## src/rtl/heichips25_spi_cfg_responder_if.sv

```systemverilog
// Pad-side SPI pins and bitstream word sink of the configuration responder.
interface heichips25_spi_cfg_responder_if #(
  parameter int unsigned WORD_W = 32
) ();
  logic              sclk_i;
  logic              cs_n_i;
  logic              mosi_i;
  logic              miso_o;
  logic              miso_en_o;
  logic [WORD_W-1:0] word_o;
  logic              word_valid_o;
  logic              word_ready_i;

  modport master (
    output sclk_i, cs_n_i, mosi_i, word_ready_i,
    input  miso_o, miso_en_o, word_o, word_valid_o
  );

  modport slave (
    input  sclk_i, cs_n_i, mosi_i, word_ready_i,
    output miso_o, miso_en_o, word_o, word_valid_o
  );
endinterface

```

## src/rtl/heichips25_spi_cfg_responder.sv

```systemverilog
// SPI mode-0 responder that oversamples the pads in clk_i, packs WRITE frames into
// configuration words through a 2-entry FIFO and returns a status byte on STATUS frames.
module heichips25_spi_cfg_responder #(
  parameter int unsigned WORD_W      = 32,
  parameter int unsigned SYNC_STAGES = 2
) (
  input  logic clk_i,
  input  logic rst_i,
  input  logic en_i,
  input  logic busy_i,
  input  logic configured_i,
  heichips25_spi_cfg_responder_if.slave bus,
  output logic overrun_o,
  output logic frame_active_o
);
  localparam int unsigned NB = WORD_W / 8;
  localparam int unsigned BW = (NB > 1) ? $clog2(NB) : 1;
  localparam logic [BW-1:0] LAST_BYTE = BW'(NB - 1);

  typedef enum logic [2:0] {ST_IDLE, ST_CMD, ST_WRITE, ST_STATUS, ST_IGNORE} state_t;

  logic [SYNC_STAGES-1:0] sclk_sync, cs_sync, mosi_sync;
  logic sclk_s, cs_s, mosi_s, sclk_q, cs_q;
  logic sclk_rise, sclk_fall, cs_fall;

  always_ff @(posedge clk_i) begin
    if (rst_i) begin
      sclk_sync <= '0;
      cs_sync   <= '1;
      mosi_sync <= '0;
      sclk_q    <= 1'b0;
      cs_q      <= 1'b1;
    end else begin
      sclk_sync <= {sclk_sync[SYNC_STAGES-2:0], bus.sclk_i};
      cs_sync   <= {cs_sync[SYNC_STAGES-2:0], bus.cs_n_i};
      mosi_sync <= {mosi_sync[SYNC_STAGES-2:0], bus.mosi_i};
      sclk_q    <= sclk_s;
      cs_q      <= cs_s;
    end
  end

  assign sclk_s    = sclk_sync[SYNC_STAGES-1];
  assign cs_s      = cs_sync[SYNC_STAGES-1];
  assign mosi_s    = mosi_sync[SYNC_STAGES-1];
  assign sclk_rise = sclk_s & ~sclk_q;
  assign sclk_fall = ~sclk_s & sclk_q;
  assign cs_fall   = cs_q & ~cs_s;
  assign frame_active_o = ~cs_s & en_i;

  logic [2:0] bit_cnt;
  logic [7:0] shreg;
  logic       byte_done;

  always_ff @(posedge clk_i) begin
    if (rst_i || cs_s) begin
      bit_cnt   <= '0;
      shreg     <= '0;
      byte_done <= 1'b0;
    end else begin
      byte_done <= 1'b0;
      if (sclk_rise) begin
        shreg     <= {shreg[6:0], mosi_s};
        bit_cnt   <= bit_cnt + 3'd1;
        byte_done <= (bit_cnt == 3'd7);
      end
    end
  end

  state_t            state, state_d;
  logic [WORD_W-1:0] acc, acc_d;
  logic [BW-1:0]     idx, idx_d;
  logic              miso_q, miso_d;
  logic [7:0]        st_sh, st_sh_d;
  logic [7:0]        status;
  logic [WORD_W+7:0] shifted;
  logic              push_req, clr_ovr, do_push, do_pop, fifo_full;
  logic [WORD_W-1:0] mem [2];
  logic              wr_ptr, rd_ptr;
  logic [1:0]        count;

  assign shifted = {acc, shreg};
  assign status  = {busy_i, configured_i, overrun_o, fifo_full, 4'b0000};

  always_ff @(posedge clk_i) begin
    if (rst_i) begin
      state  <= ST_IDLE;
      acc    <= '0;
      idx    <= '0;
      miso_q <= 1'b0;
      st_sh  <= '0;
    end else begin
      state  <= state_d;
      acc    <= acc_d;
      idx    <= idx_d;
      miso_q <= miso_d;
      st_sh  <= st_sh_d;
    end
  end

  always_comb begin
    state_d  = state;
    acc_d    = acc;
    idx_d    = idx;
    miso_d   = miso_q;
    st_sh_d  = st_sh;
    push_req = 1'b0;
    clr_ovr  = 1'b0;
    if (cs_s || !en_i) begin
      state_d = ST_IDLE;
      miso_d  = 1'b0;
      idx_d   = '0;
    end else begin
      case (state)
        ST_IDLE: if (cs_fall) state_d = ST_CMD;
        ST_CMD: begin
          if (byte_done) begin
            idx_d = '0;
            case (shreg)
              8'h02: begin
                state_d = ST_WRITE;
                clr_ovr = 1'b1;
              end
              8'h05:   state_d = ST_STATUS;
              default: state_d = ST_IGNORE;
            endcase
          end
        end
        ST_WRITE: begin
          if (byte_done) begin
            acc_d = shifted[WORD_W-1:0];
            if (idx == LAST_BYTE) begin
              idx_d    = '0;
              push_req = 1'b1;
            end else begin
              idx_d = idx + BW'(1);
            end
          end
        end
        ST_STATUS: begin
          // A fall with the bit count at 0 starts a byte, so the status is re-captured there.
          if (sclk_fall) begin
            if (bit_cnt == 3'd0) begin
              miso_d  = status[7];
              st_sh_d = {status[6:0], 1'b0};
            end else begin
              miso_d  = st_sh[7];
              st_sh_d = {st_sh[6:0], 1'b0};
            end
          end
        end
        ST_IGNORE: ;
        default: state_d = ST_IDLE;
      endcase
    end
  end

  assign bus.miso_o    = miso_q;
  assign bus.miso_en_o = (state == ST_STATUS);

  assign fifo_full        = (count == 2'd2);
  assign bus.word_valid_o = (count != 2'd0);
  assign bus.word_o       = mem[rd_ptr];
  assign do_pop           = bus.word_valid_o & bus.word_ready_i;
  assign do_push          = push_req & (~fifo_full | do_pop);

  always_ff @(posedge clk_i) begin
    if (rst_i) begin
      for (int unsigned i = 0; i < 2; i++) mem[i] <= '0;
      wr_ptr    <= 1'b0;
      rd_ptr    <= 1'b0;
      count     <= '0;
      overrun_o <= 1'b0;
    end else begin
      if (do_push) begin
        mem[wr_ptr] <= shifted[WORD_W-1:0];
        wr_ptr      <= ~wr_ptr;
      end
      if (do_pop) rd_ptr <= ~rd_ptr;
      case ({do_push, do_pop})
        2'b10:   count <= count + 2'd1;
        2'b01:   count <= count - 2'd1;
        default: count <= count;
      endcase
      if (clr_ovr) overrun_o <= 1'b0;
      else if (push_req && !do_push) overrun_o <= 1'b1;
    end
  end
endmodule

```

## src/flat_wrapper.sv

```systemverilog
// flat-port wrapper written by rule: the top's interface ports become plain ports
module heichips25_spi_cfg_responder_flat 
#(
  parameter int unsigned WORD_W      = 32,
  parameter int unsigned SYNC_STAGES = 2
)
  (clk_i, rst_i, en_i, busy_i, configured_i, overrun_o, frame_active_o, bus_sclk_i, bus_cs_n_i, bus_mosi_i, bus_word_ready_i, bus_miso_o, bus_miso_en_o, bus_word_o, bus_word_valid_o);
  heichips25_spi_cfg_responder_if #(.WORD_W(WORD_W)) bus_i ();
  input  logic clk_i;
  input  logic rst_i;
  input  logic en_i;
  input  logic busy_i;
  input  logic configured_i;
  output logic overrun_o;
  output logic frame_active_o;
  input wire logic [$bits(bus_i.sclk_i)-1:0] bus_sclk_i;
  input wire logic [$bits(bus_i.cs_n_i)-1:0] bus_cs_n_i;
  input wire logic [$bits(bus_i.mosi_i)-1:0] bus_mosi_i;
  input wire logic [$bits(bus_i.word_ready_i)-1:0] bus_word_ready_i;
  output wire logic [$bits(bus_i.miso_o)-1:0] bus_miso_o;
  output wire logic [$bits(bus_i.miso_en_o)-1:0] bus_miso_en_o;
  output wire logic [$bits(bus_i.word_o)-1:0] bus_word_o;
  output wire logic [$bits(bus_i.word_valid_o)-1:0] bus_word_valid_o;
  assign bus_i.sclk_i = bus_sclk_i;
  assign bus_i.cs_n_i = bus_cs_n_i;
  assign bus_i.mosi_i = bus_mosi_i;
  assign bus_i.word_ready_i = bus_word_ready_i;
  assign bus_miso_o = bus_i.miso_o;
  assign bus_miso_en_o = bus_i.miso_en_o;
  assign bus_word_o = bus_i.word_o;
  assign bus_word_valid_o = bus_i.word_valid_o;
  heichips25_spi_cfg_responder #(.WORD_W(WORD_W), .SYNC_STAGES(SYNC_STAGES)) u_core (.clk_i(clk_i), .rst_i(rst_i), .en_i(en_i), .busy_i(busy_i), .configured_i(configured_i), .bus(bus_i), .overrun_o(overrun_o), .frame_active_o(frame_active_o));
endmodule
```

## config.mk

```make
export PLATFORM = ihp-sg13g2
export DESIGN_NAME = heichips25_spi_cfg_responder_flat
export DESIGN_NICKNAME = d
export VERILOG_FILES = /design/src/rtl/heichips25_spi_cfg_responder_if.sv /design/src/rtl/heichips25_spi_cfg_responder.sv /design/src/flat_wrapper.sv
export SDC_FILE = /design/constraint.sdc
export NUM_CORES = 1
export LEC_CHECK = 0
export BUFFER_PORTS_ARGS = -buffer_cell sg13g2_buf_2
export CORE_MARGIN = 24
export CORE_UTILIZATION = 40
export CTS_CLUSTER_SIZE = 6
export DETAILED_ROUTE_END_ITERATION = 10
export GPL_TIMING_DRIVEN = 0
export PLACE_DENSITY = 0.71
export SLEW_MARGIN = 20
export SYNTH_ARGS = -nofsm -noshare
export SYNTH_HDL_FRONTEND = slang
export SYNTH_SLANG_ARGS = --single-unit
```

## constraint.sdc

```tcl
create_clock -name clk_i -period 1.5 [get_ports clk_i]
set_input_delay 0.075 -clock clk_i [delete_from_list [all_inputs] [get_ports clk_i]]
set_output_delay 0.075 -clock clk_i [all_outputs]
set_load 0.01 [all_outputs]
```

==> summary.md, run 1 <==
| Metric | Value |
|---|---|
| Vias | `about 4,600` |
| Slew HR | `83.7%` |
| Final Hold Fails | `0` |
| Placeable Area | `0.0257 mm²` |
| Antenna viol nets, final | `0` |
| Crit path DAT | `1.68 ns` |
| Commonest cells after routing, fill and taps aside | `123 x tiehi, 121 x dfrbpq_1, 103 x nand2_1, 74 x o21ai_1, 64 x buf_2` |
| Fmax | `695 MHz` |
| Reg2reg start | `u_core.state[0]` |
| Max-cap violations | `0` |
| Lkg Pwr | `817 nW` |
| CTS Buf Count | `49` |
| Critical Path RT | `1.74 ns` |
| RSZ-0062 raised after global routing | `no` |
| Final Util | `54.2%` |
| Cell chain of the critical path | `buf_16 > nand2b_2 > or4_1 > buf_8 > nor4_2 > buf_2 > buf_8 > buf_8 > mux2_1` |
| Fillcell total | `1,439` |
| Syn Area/Cell | `17.2 µm²` |
| Place WS | `-0.522 ns` |
| Syn Std Cell Area | `0.0105 mm²` |
| DR WL/cell | `23.0 µm` |
| Clock sink count | `123` |
| CTS H-tree lvls | `5` |
| Root buffer cell | `buf_8` |
| Metal2 GRT Util | `15.6%` |
| # diodes | `0` |
| Max-slew violations | `0` |
| Nets | `about 900` |
| Status | `finished with violations` |
| FP Rows | `42` |
| Hold Startpoint | `rst_i` |
| Post-synth cell types | `29` |
| Iter 0 DRT Violations | `205` |
| Die width | `between 200 and 250 µm` |
| Worst R2R Path Depth | `9` |
| Final Setup Violations | `0` |
| Sequential area share after synthesis | `57.6%` |
| Clk slew on worst S/H paths | `0.02 ns` |
| Vias in the first global route | `4,773` |
| Gr busiest metal | `Metal2` |
| FF-to-FF setup slack | `0.06 ns` |
| Drt pass-1 iters | `4` |
| Residual DRC | `0` |
| Worst vdd ir | `0.0114 V` |
| Routed wl Metal3 | `8.50 mm` |
| Metal2 WL | `11.4 mm` |
| Die area | `approximately 0.044 mm²` |
| CP Max Fanout | `8` |
| Skew final | `0.00802 ns` |
| Ys Warns | `1` |
| Die extent in y | `210 µm` |
| CTS Buffer Depth | `3` |
| Ports | `46` |
| Clock latency on the worst-skew pair | `0.37 ns` |
| Routing usage on Metal3 | `9.60%` |
| #FFs+latches synth | `roughly 120` |
| Largest net degree at the start of global routing | `17` |
| Initial Utilization | `between 40% and 50%` |
| Post-route clock period utilization | `95.9%` |
| FF-to-FF End | `u_core.mem[1][18]` |
| Setup Crit Path Kind | `reg -> reg` |
| Final HPWL DP | `~14 mm` |
| Layout cell share with drive strength beyond 1 | `15.3%` |
| Metal4 Resource Use GR | `0%` |
| Metal4 WL | `391 µm` |
| Pins over their fanout limit | `1` |
| Total gr overflow | `0` |
| CTS tree | `built` |
| Synth-to-layout area growth | `32.9%` |
| WL final | `20.2 mm` |
| CP endpoint kind | `flop` |
| Violated checks | `max-fanout violations` |
| Commonest non-fill, non-tap cell in the layout | `tiehi` |
| Global-route wire length before repair | `31.5 mm` |
| Final setup margin | `0.0613 ns` |
| Hold_ws | `0.0619 ns` |
| Via density | `5.20` |
| Gr usage total | `6.15%` |
| Routability Congestion | `between 0.4 and 0.5` |
| Critical Path Most Common Cell | `buf_8` |
| Post-DP Area | `0.0120 mm²` |
| PD cells | `about 650 mW/mm²` |
| Fin Setup TNS | `0 ns` |
| Worst hold stages | `4` |
| Hold Path Class | `in -> reg` |
| # port buffers | `45` |
| Crit path time final | `between 1 and 1.5 ns` |
| Initial antenna violation count | `0` |
| Min-Delay Endpoint | `u_core.mem[1][30]` |
| Worst Max-Slew Pin Slew | `0.409 ns` |
| Mapped Cells | `about 600` |
| CP max stage cell | `or4_1` |
| Critical Path Start Type | `flop` |
| Crit-path max cell delay | `0.22 ns` |
| Tap Cells | `0` |
| Fin area | `0.0139 mm²` |
-- sequential cells by signal (all words and copies together), names as in the netlist, named ones only --
register and cells:
u_core.mem 64, u_core.acc 24, u_core.shreg 8, u_core.bit_cnt 3, u_core.st_sh 3, u_core.state 3
u_core.count 2, u_core.cs_sync 2, u_core.idx 2, u_core.mosi_sync 2, u_core.sclk_sync 2, u_core.bus.miso_o 1
u_core.byte_done 1, u_core.cs_q 1, u_core.overrun_o 1, u_core.rd_ptr 1, u_core.sclk_q 1, u_core.wr_ptr 1
-- critical path, delay by kind of cell (launching register included) --
| kind | cells | cell delay, ns |
|---|---|---|
| DFF | 1 | 0.20 |
| and+or+nand+nor | 3 | 0.47 |
| buffers and inverters | 5 | 0.49 |
| muxes | 1 | 0.16 |
-- metal layers --
| metal | vias to the layer above | share of wire [%] |
|---|---|---|
| Metal1 | 2534 | - |
| Metal2 | 1985 | 56 |
| Metal3 | 66 | 42 |
| Metal4 | 0 | 1.9 |
| Metal5 | - | 0 |
-- Yosys cell counts --
master	number	share of area, %
buf_1	37	2.6
a21oi_1	45	3.9
xor2_1	2	0.28
and3_1	1	0.12
or2_1	6	0.52
dfrbpq_1	123	58
buf_8	4	0.90
nand3_1	37	3.2
and2_1	1	0.087
nand3b_1	1	0.12
a221oi_1	3	0.42
xnor2_1	3	0.42
nor3_1	6	0.52
nand2b_2	1	0.14
a21o_1	2	0.24
nor4_1	6	0.62
nand2_1	104	7.2
nor2b_1	43	3.7
nand2b_1	7	0.61
buf_4	2	0.28
buf_2	4	0.35
tiehi	1	0.069
inv_1	45	2.3
nor4_2	2	0.42
or4_1	2	0.28
nand4_1	2	0.21
nor2_1	11	0.76
o21ai_1	74	6.4
mux2_1	33	5.7
-- area by class of cell --
type	instances	area, µm²	area share (%)
clock inverter	5	27.2	0.196
sequential	123	6030	43.3
timing repair buffer	99	1010	7.25
inverter	45	245	1.76
buffer	45	417	3.00
multi-input combinational	392	3780	27.2
clock buffer	49	1500	10.8
tie	123	893	6.42
-- through the flow --
step	total power (W)	instances
4_1_cts	0.00903	874
6_report	0.00899	881
3_5_place_dp	0.00460	810
3_3_place_gp	0.00459	775
5_1_grt	0.00922	881
2_1_floorplan	0.00456	730
-- repair_timing --
| item | 4_1_cts | 5_1_grt |
|---|---|---|
| setup buffers | 5 | 9 |
| endpoints found under the setup margin | 93 | 78 |
| resized for setup | 23 | 18 |
| pin swaps | 1 | 4 |
| hold buffers | 5 | 0 |
| hold endpoints to repair | 7 | 0 |
-- kinds of logic (layout without fill, tap and decap cells) --
group                     Yosys count  count (layout)  synth area share (%)
xor gates and xnor gates            5               5                 0.693
AOI/OAI and AO/OA                 124             124                  11.0
DFF                               123             123                  57.6
and+or+nand+nor                   230             230                  18.5
other                               1             123                0.0693
muxes                              33              33                  5.72
buffers and inverters              92             243                  6.43
-- power by group --
group	switching, W	internal (W)	total [W]
registers	0.00000193	0.00445	0.00445
clock network	0.00124	0.00316	0.00440
logic	0.0000979	0.0000366	0.000135
total	0.00134	0.00765	0.00899
-- worst max path at each step --
| stage | cells past startpoint | startpoint | end | slack (ns) |
|---|---|---|---|---|
| 5_1_grt | 9 | u_core.cs_sync[1] | u_core.mem[1][0] | 0.006 |
| 6_report | 9 | u_core.state[0] | u_core.mem[1][18] | 0.06 |
| 3_3_place_gp | 7 | u_core.cs_sync[1] | u_core.mem[1][8] | -0.10 |
| 4_1_cts | 10 | u_core.state[0] | u_core.mem[0][13] | 0.0002 |
| 3_5_place_dp | 9 | u_core.state[0] | u_core.mem[1][18] | -0.52 |
| 2_1_floorplan | 7 | u_core.state[0] | u_core.mem[1][2] | 0.10 |
Note: power is estimated with default switching activity, not from simulation.
==> run 2: changes to the inputs <==
--- a/config.mk
+++ b/config.mk
@@ -7,11 +7,11 @@
 export LEC_CHECK = 0
 export BUFFER_PORTS_ARGS = -buffer_cell sg13g2_buf_2
 export CORE_MARGIN = 24
-export CORE_UTILIZATION = 40
+export CORE_UTILIZATION = 50
 export CTS_CLUSTER_SIZE = 6
 export DETAILED_ROUTE_END_ITERATION = 10
 export GPL_TIMING_DRIVEN = 0
-export PLACE_DENSITY = 0.71
+export PLACE_DENSITY = 0.81
 export SLEW_MARGIN = 20
 export SYNTH_ARGS = -nofsm -noshare
 export SYNTH_HDL_FRONTEND = slang
==> constraint.sdc (replaced) <==
create_clock -name clk_i -period 1.4 [get_ports clk_i]
set_input_delay 0.07 -clock clk_i [delete_from_list [all_inputs] [get_ports clk_i]]
set_output_delay 0.07 -clock clk_i [all_outputs]
set_load 0.01 [all_outputs]
==> run 2 against run 1 <==
Compared with the run above: the flow still finishes with violations (max-fanout violations); utilization grew 15 points; combinational power grew 10%; wire length grew 6.7%; final cell count shrank 0.11%; first-iteration DRC count grew 32%; flip-flop and latch count is the same; worst setup slack lost 0.016 ns; non-clock buffer count shrank 1; clock power grew 8.0%; critical path type unchanged; critical endpoint is now u_core.mem[1][20].
==> summary.md, run 2 (synthesis results as in run 1) <==
| Metric | Value |
|---|---|
| Lkg Pwr | `between 400 and 500 nW` |
| Via density | `5.67` |
| PD cells | `687 mW/mm²` |
| Global-route wire length before repair | `34.2 mm` |
| Layout cell share with drive strength beyond 1 | `16.4%` |
| Residual DRC | `0` |
| Die width | `193 µm` |
| Worst vdd ir | `0.00840 V` |
| Crit-path max cell delay | `0.24 ns` |
| CTS Buffer Depth | `3` |
| Antenna viol nets, final | `0` |
| Tap Cells | `0` |
| Gr usage total | `8.00%` |
| Critical Path RT | `1.64 ns` |
| Clock latency on the worst-skew pair | `0.37 ns` |
| CP max stage cell | `or4_1` |
| CTS Buf Count | `49` |
| Max-cap violations | `0` |
| Crit path DAT | `1.60 ns` |
| Vias in the first global route | `approximately 5,200` |
| Die extent in y | `193 µm` |
| Final Hold Fails | `0` |
| CP endpoint kind | `flop` |
| Root buffer cell | `buf_8` |
| Total gr overflow | `0` |
| CTS tree | `built` |
| Ports | `46` |
| Crit path buffers/inverters | `4` |
| Setup Crit Path Kind | `reg -> reg` |
| Max-slew violations | `0` |
| Violated checks | `max-fanout violations` |
| WL final | `between 20 and 25 mm` |
| Largest net degree at the start of global routing | `17` |
| Iter 0 DRT Violations | `271` |
| Commonest non-fill, non-tap cell in the layout | `tiehi` |
| Critical Path Start Type | `flop` |
| Hold Path Class | `in -> reg` |
| Max reg flops | `64` |
| Cell chain of the critical path | `buf_8 > nand2b_2 > or4_1 > nor4_2 > buf_8 > buf_16 > buf_16 > mux2_1` |
| CP Max Fanout | `8` |
| Metal2 WL | `12.1 mm` |
| Status | `finished with violations` |
| Vias | `4,993` |
| Post-DP Area | `0.0120 mm²` |
| Regs by FF count | `u_core.mem: 64 flops, u_core.acc: 24 flops, u_core.shreg: 8 flops` |
| Delay-heaviest family, CP | `simple AND/OR/NAND/NOR gates` |
| Nets | `886` |
| Routed wl Metal3 | `8.38 mm` |
| Slew HR | `82.1%` |
| Most flop-heavy register | `u_core.mem` |
| Synth-to-layout area growth | `34.4%` |
| Post-route clock period utilization | `a little over nine tenths` |
| FP Rows | `37` |
| Place WS | `-0.582 ns` |
| CTS H-tree lvls | `5` |
| Skew final | `approximately 0.011 ns` |
| Die area | `0.0371 mm²` |
| Final setup margin | `0.0458 ns` |
| Fin area | `~0.014 mm²` |
| DR WL/cell | `24.6 µm` |
| Initial antenna violation count | `0` |
| # port buffers | `45` |
| Commonest cells after routing, fill and taps aside | `123 x tiehi, 121 x dfrbpq_1, 103 x nand2_1, 74 x o21ai_1, 62 x buf_2` |
| # diodes | `0` |
| Initial Utilization | `between 50% and 60%` |
| Drt pass-1 iters | `4` |
| Final HPWL DP | `14.7 mm` |
| Overall power | `0.00967 W` |
| Worst Max-Slew Pin Slew | `0.448 ns` |
| Final Setup Violations | `0` |
| Fmax | `738 MHz` |
| Clock sink count | `about 120` |
| Crit path time final | `1.35 ns` |
| Routability Congestion | `0.477` |
| Placeable Area | `between 0.02 and 0.025 mm²` |
| Metal4 WL | `between 1 and 1.5 mm` |
| RSZ-0062 raised after global routing | `yes` |
| Clk slew on worst S/H paths | `0.03 ns` |
| Pins over their fanout limit | `1` |
==> run 2: changes by cell type in the layout (fill, tap and decap cells not counted), moves of 2 or more <==
cell | previous run | this run
buf_16 | 18 | 22
buf_8 | 40 | 38
buf_4 | 4 | 8
buf_2 | 64 | 62
buf_1 | 62 | 57
==> run 2: final timing paths <==
check                           depth (start not counted)  slack (ns)             endpoint           startpoint
worst max-delay path                                    8        0.05    u_core.mem[1][20]      u_core.state[0]
worst min-delay path                                    4        0.03    u_core.mem[1][30]                rst_i
worst max register to register                          8        0.05    u_core.mem[1][20]      u_core.state[0]
worst min register to register                          1        0.27  u_core.mosi_sync[1]  u_core.mosi_sync[0]
==> run 2: area by class of cell <==
cell class / count / area, µm²
tie cells: 123 / 893
plain buffers: 43 / 459
inverters: 45 / 247
multi-input cells: 392 / 3800
fillers: 875 / 6140
clock inverters: 5 / 27.2
flip-flops and latches: 123 / 6030
repair buffers: 100 / 1100
clock buffers: 49 / 1500
==> run 2: timing repair <==
item	4_1_cts	5_1_grt
setup buffers	9	6
endpoints found under the hold margin	7	0
setup endpoints to repair	103	100
hold buffers	5	0
resized for setup	38	25
pin swaps	2	4
==> run 2: worst reg2reg max path, stage delays in order (launching register included) <==
cell	delay, ns
dfrbpq_2	0.19
buf_8	0.08
nand2b_2	0.11
or4_1	0.24
nor4_2	0.16
buf_8	0.14
buf_16	0.08
buf_16	0.07
mux2_1	0.16
==> run 2: per-layer routing <==
metal,GRT usage [%],share of wire [%],vias up
Metal2,21.7,56,2268
Metal1,-,-,2530
Metal4,0.398,5.2,7
Metal3,11.2,39,188
Metal5,0,0.056,-
==> run 2: through the flow <==
| step | setup TNS (ns) | util, % | hold slack [ns] | std cells |
|---|---|---|---|---|
| 2_1_floorplan | 0 | - | 0.160 | 730 |
| 3_3_place_gp | -5.07 | 58.2 | 0.224 | 775 |
| 3_5_place_dp | -23.45 | 59.5 | 0.226 | 810 |
| 4_1_cts | -0.963 | 69.2 | 0.0141 | 877 |
| 5_1_grt | -0.0715 | 69.6 | 0.0201 | 880 |
| 6_report | 0 | 69.6 | 0.0293 | 880 |
==> run 2: power breakdown <==
part | switching (W) | internal [W] | total [W]
combinational | 0.000107 | 0.0000413 | 0.000149
clock | 0.00136 | 0.00339 | 0.00475
sequential | 0.00000243 | 0.00477 | 0.00477
==> run 3: changes to the inputs <==
--- a/config.mk
+++ b/config.mk
@@ -6,6 +6,7 @@
 export NUM_CORES = 1
 export LEC_CHECK = 0
 export BUFFER_PORTS_ARGS = -buffer_cell sg13g2_buf_2
+export CORE_ASPECT_RATIO = 1.75
 export CORE_MARGIN = 24
 export CORE_UTILIZATION = 50
 export CTS_CLUSTER_SIZE = 6
==> run 3 against run 2 <==
Compared with the run above: the run still ends with max-fanout violations unresolved; register-to-register slack about the same; maximum frequency up 0.21%; largest cell class unchanged; worst setup slack better by 0.0029 ns.
==> summary.md, run 3 (synthesis results as in run 1) <==
| Metric | Value |
|---|---|
| Commonest non-fill, non-tap cell in the layout | `tiehi` |
| Vias in the first global route | `4,927` |
| Total gr overflow | `0` |
| # diodes | `0` |
| FP Rows | `49` |
| Hold_ws | `between 0.05 and 0.06 ns` |
| Area of the multi-input gates | `roughly 0.0038 mm²` |
| Iter 0 DRT Violations | `361` |
| RSZ-0062 raised after global routing | `yes` |
| Sequential Power Share | `49.4%` |
| Via density | `around 5.7` |
| Routability Congestion | `0.474` |
| Place WS | `-0.582 ns` |
| Commonest cells after routing, fill and taps aside | `123 x tiehi, 120 x dfrbpq_1, 103 x nand2_1, 74 x o21ai_1, 63 x buf_1` |
| Die extent in y | `239 µm` |
| Final Util | `between 60% and 70%` |
| Residual DRC | `0` |
| Fillcell total | `895` |
| Most flop-heavy register | `u_core.mem` |
| CTS Buffer Depth | `3` |
| Critical Path Most Common Cell | `buf_8` |
| Vias | `around 5,100` |
| # port buffers | `45` |
| CP max stage cell | `dfrbpq_2` |
| Gr usage total | `7.88%` |
| Synth-to-layout area growth | `33.9%` |
| Layout cell share with drive strength beyond 1 | `roughly 16%` |
| Switching share of power | `between 15 and 20%` |
| Clock latency on the worst-skew pair | `0.37 ns` |
| Die width | `approximately 160 µm` |
| Critical Path RT | `1.64 ns` |
| Fmax | `740 MHz` |
| Clk slew on worst S/H paths | `0.02 ns` |
| Clock power share | `49.1%` |
| Final setup margin | `0.0486 ns` |
| Violated checks | `max-fanout violations` |
| Global-route wire length before repair | `33.3 mm` |
| Tap Cells | `0` |
| Placeable Area | `0.0202 mm²` |
| Final HPWL DP | `15.2 mm` |
| Antenna viol nets, final | `0` |
| Max-cap violations | `0` |
| CP endpoint kind | `flop` |
| Hold Path Class | `in -> reg` |
| Largest net degree at the start of global routing | `17` |
| Root buffer cell | `buf_8` |
| Drt pass-1 iters | `5` |
| Critical Path Start Type | `flop` |
| P_sw | `0.00146 W` |
| Clock sink count | `approximately 120` |
| Max-slew violations | `0` |
| Die area | `0.0377 mm²` |
| CP Max Fanout | `8` |
| P_int | `around 0.0082 W` |
| Initial antenna violation count | `0` |
| Regs by FF count | `u_core.mem: 64 flops, u_core.acc: 24 flops, u_core.shreg: 8 flops` |
| Pins over their fanout limit | `1` |
| Post-DP Area | `0.0120 mm²` |
| Worst Max-Slew Pin Slew | `0.522 ns` |
| Crit path DAT | `1.59 ns` |
| Crit path time final | `1.35 ns` |
| Crit-path max cell delay | `0.19 ns` |
| Skew final | `between 0.006 and 0.007 ns` |
| Cell chain of the critical path | `nand2b_1 > buf_8 > or4_1 > nor4_2 > buf_2 > buf_8 > buf_16 > mux2_1` |
| Nets | `between 800 and 900` |
| Gate power share | `around 1.6%` |
| WL final | `21.8 mm` |
| Worst hold stages | `4` |
| Fin area | `0.0140 mm²` |
| Status | `finished with violations` |
| Initial Utilization | `51.9%` |
| Worst vdd ir | `about 0.011 V` |
| PD cells | `689 mW/mm²` |
| DR WL/cell | `24.6 µm` |
| Lkg Pwr | `493 nW` |
| Post-route clock period utilization | `a little over nine tenths` |
| Final Hold Fails | `0` |
| CTS tree | `built` |
| Worst R2R Path Depth | `8` |
| Max reg flops | `64` |
| Final Setup Violations | `0` |
| Slew HR | `between 70 and 80%` |
| CTS Buf Count | `49` |
| Ports | `46` |
| Setup Crit Path Kind | `reg -> reg` |
| Register area | `approximately 0.0060 mm²` |
| CTS H-tree lvls | `5` |
-- run 3: cell count changes in the layout (fill, tap and decap cells not counted), sizes merged --
cell and change:
buf +4
-- run 3: worst max-delay path: cells and delay by family, from the launching register on --
family	cells	cell delay, ns
simple gates	3	0.45
buf+inv	4	0.41
mux	1	0.16
flops	1	0.19
-- run 3: area by class of cell --
type	instances	area share, %
buffer	42	2.76
tie	123	6.37
multi-input combinational	392	27.1
timing repair buffer	105	8.12
inverter	45	1.75
sequential	123	43.0
clock inverter	5	0.194
clock buffer	49	10.7
-- run 3: stage by stage --
step                power, W  TNS [ns]  instances
finish               0.00965         0        884
global route         0.00988   -0.0326        884
CTS                  0.00966   -0.0607        880
detailed placement   0.00493    -24.07        810
global placement     0.00491     -5.65        775
floorplan            0.00489         0        730
-- run 3: repair_timing --
item / in CTS / in global routing
gates resized for setup: 36 / 27
pin swaps: 2 / 6
endpoints found under the setup margin: 92 / 97
setup buffers: 12 / 9
hold buffers: 5 / 0
endpoints found under the hold margin: 7 / 0
gates cloned: 0 / 0
-- run 3: metal layers --
| metal | wire, µm | global-route usage [%] |
|---|---|---|
| Metal2 | 12700 | 22.2 |
| Metal4 | 1440 | 0.542 |
| Metal5 | 0 | 0 |
| Metal3 | 7670 | 10.0 |
-- run 3: final timing paths --
kind	slack (ns)	endpoint	startpoint
min	0.05	u_core.bus.miso_o	busy_i
max	0.05	u_core.mem[1][5]	u_core.state[2]
min reg2reg	0.26	u_core.mosi_sync[1]	u_core.mosi_sync[0]
max reg2reg	0.05	u_core.mem[1][5]	u_core.state[2]
-- run 3: power groups by stage --
stage               clock (W)  combinational (W)  sequential [W]
finish                0.00474           0.000150         0.00477
global route          0.00495           0.000168         0.00477
CTS                   0.00476           0.000138         0.00477
detailed placement          0           0.000125         0.00480
global placement            0           0.000111         0.00480
floorplan                   0          0.0000829         0.00480
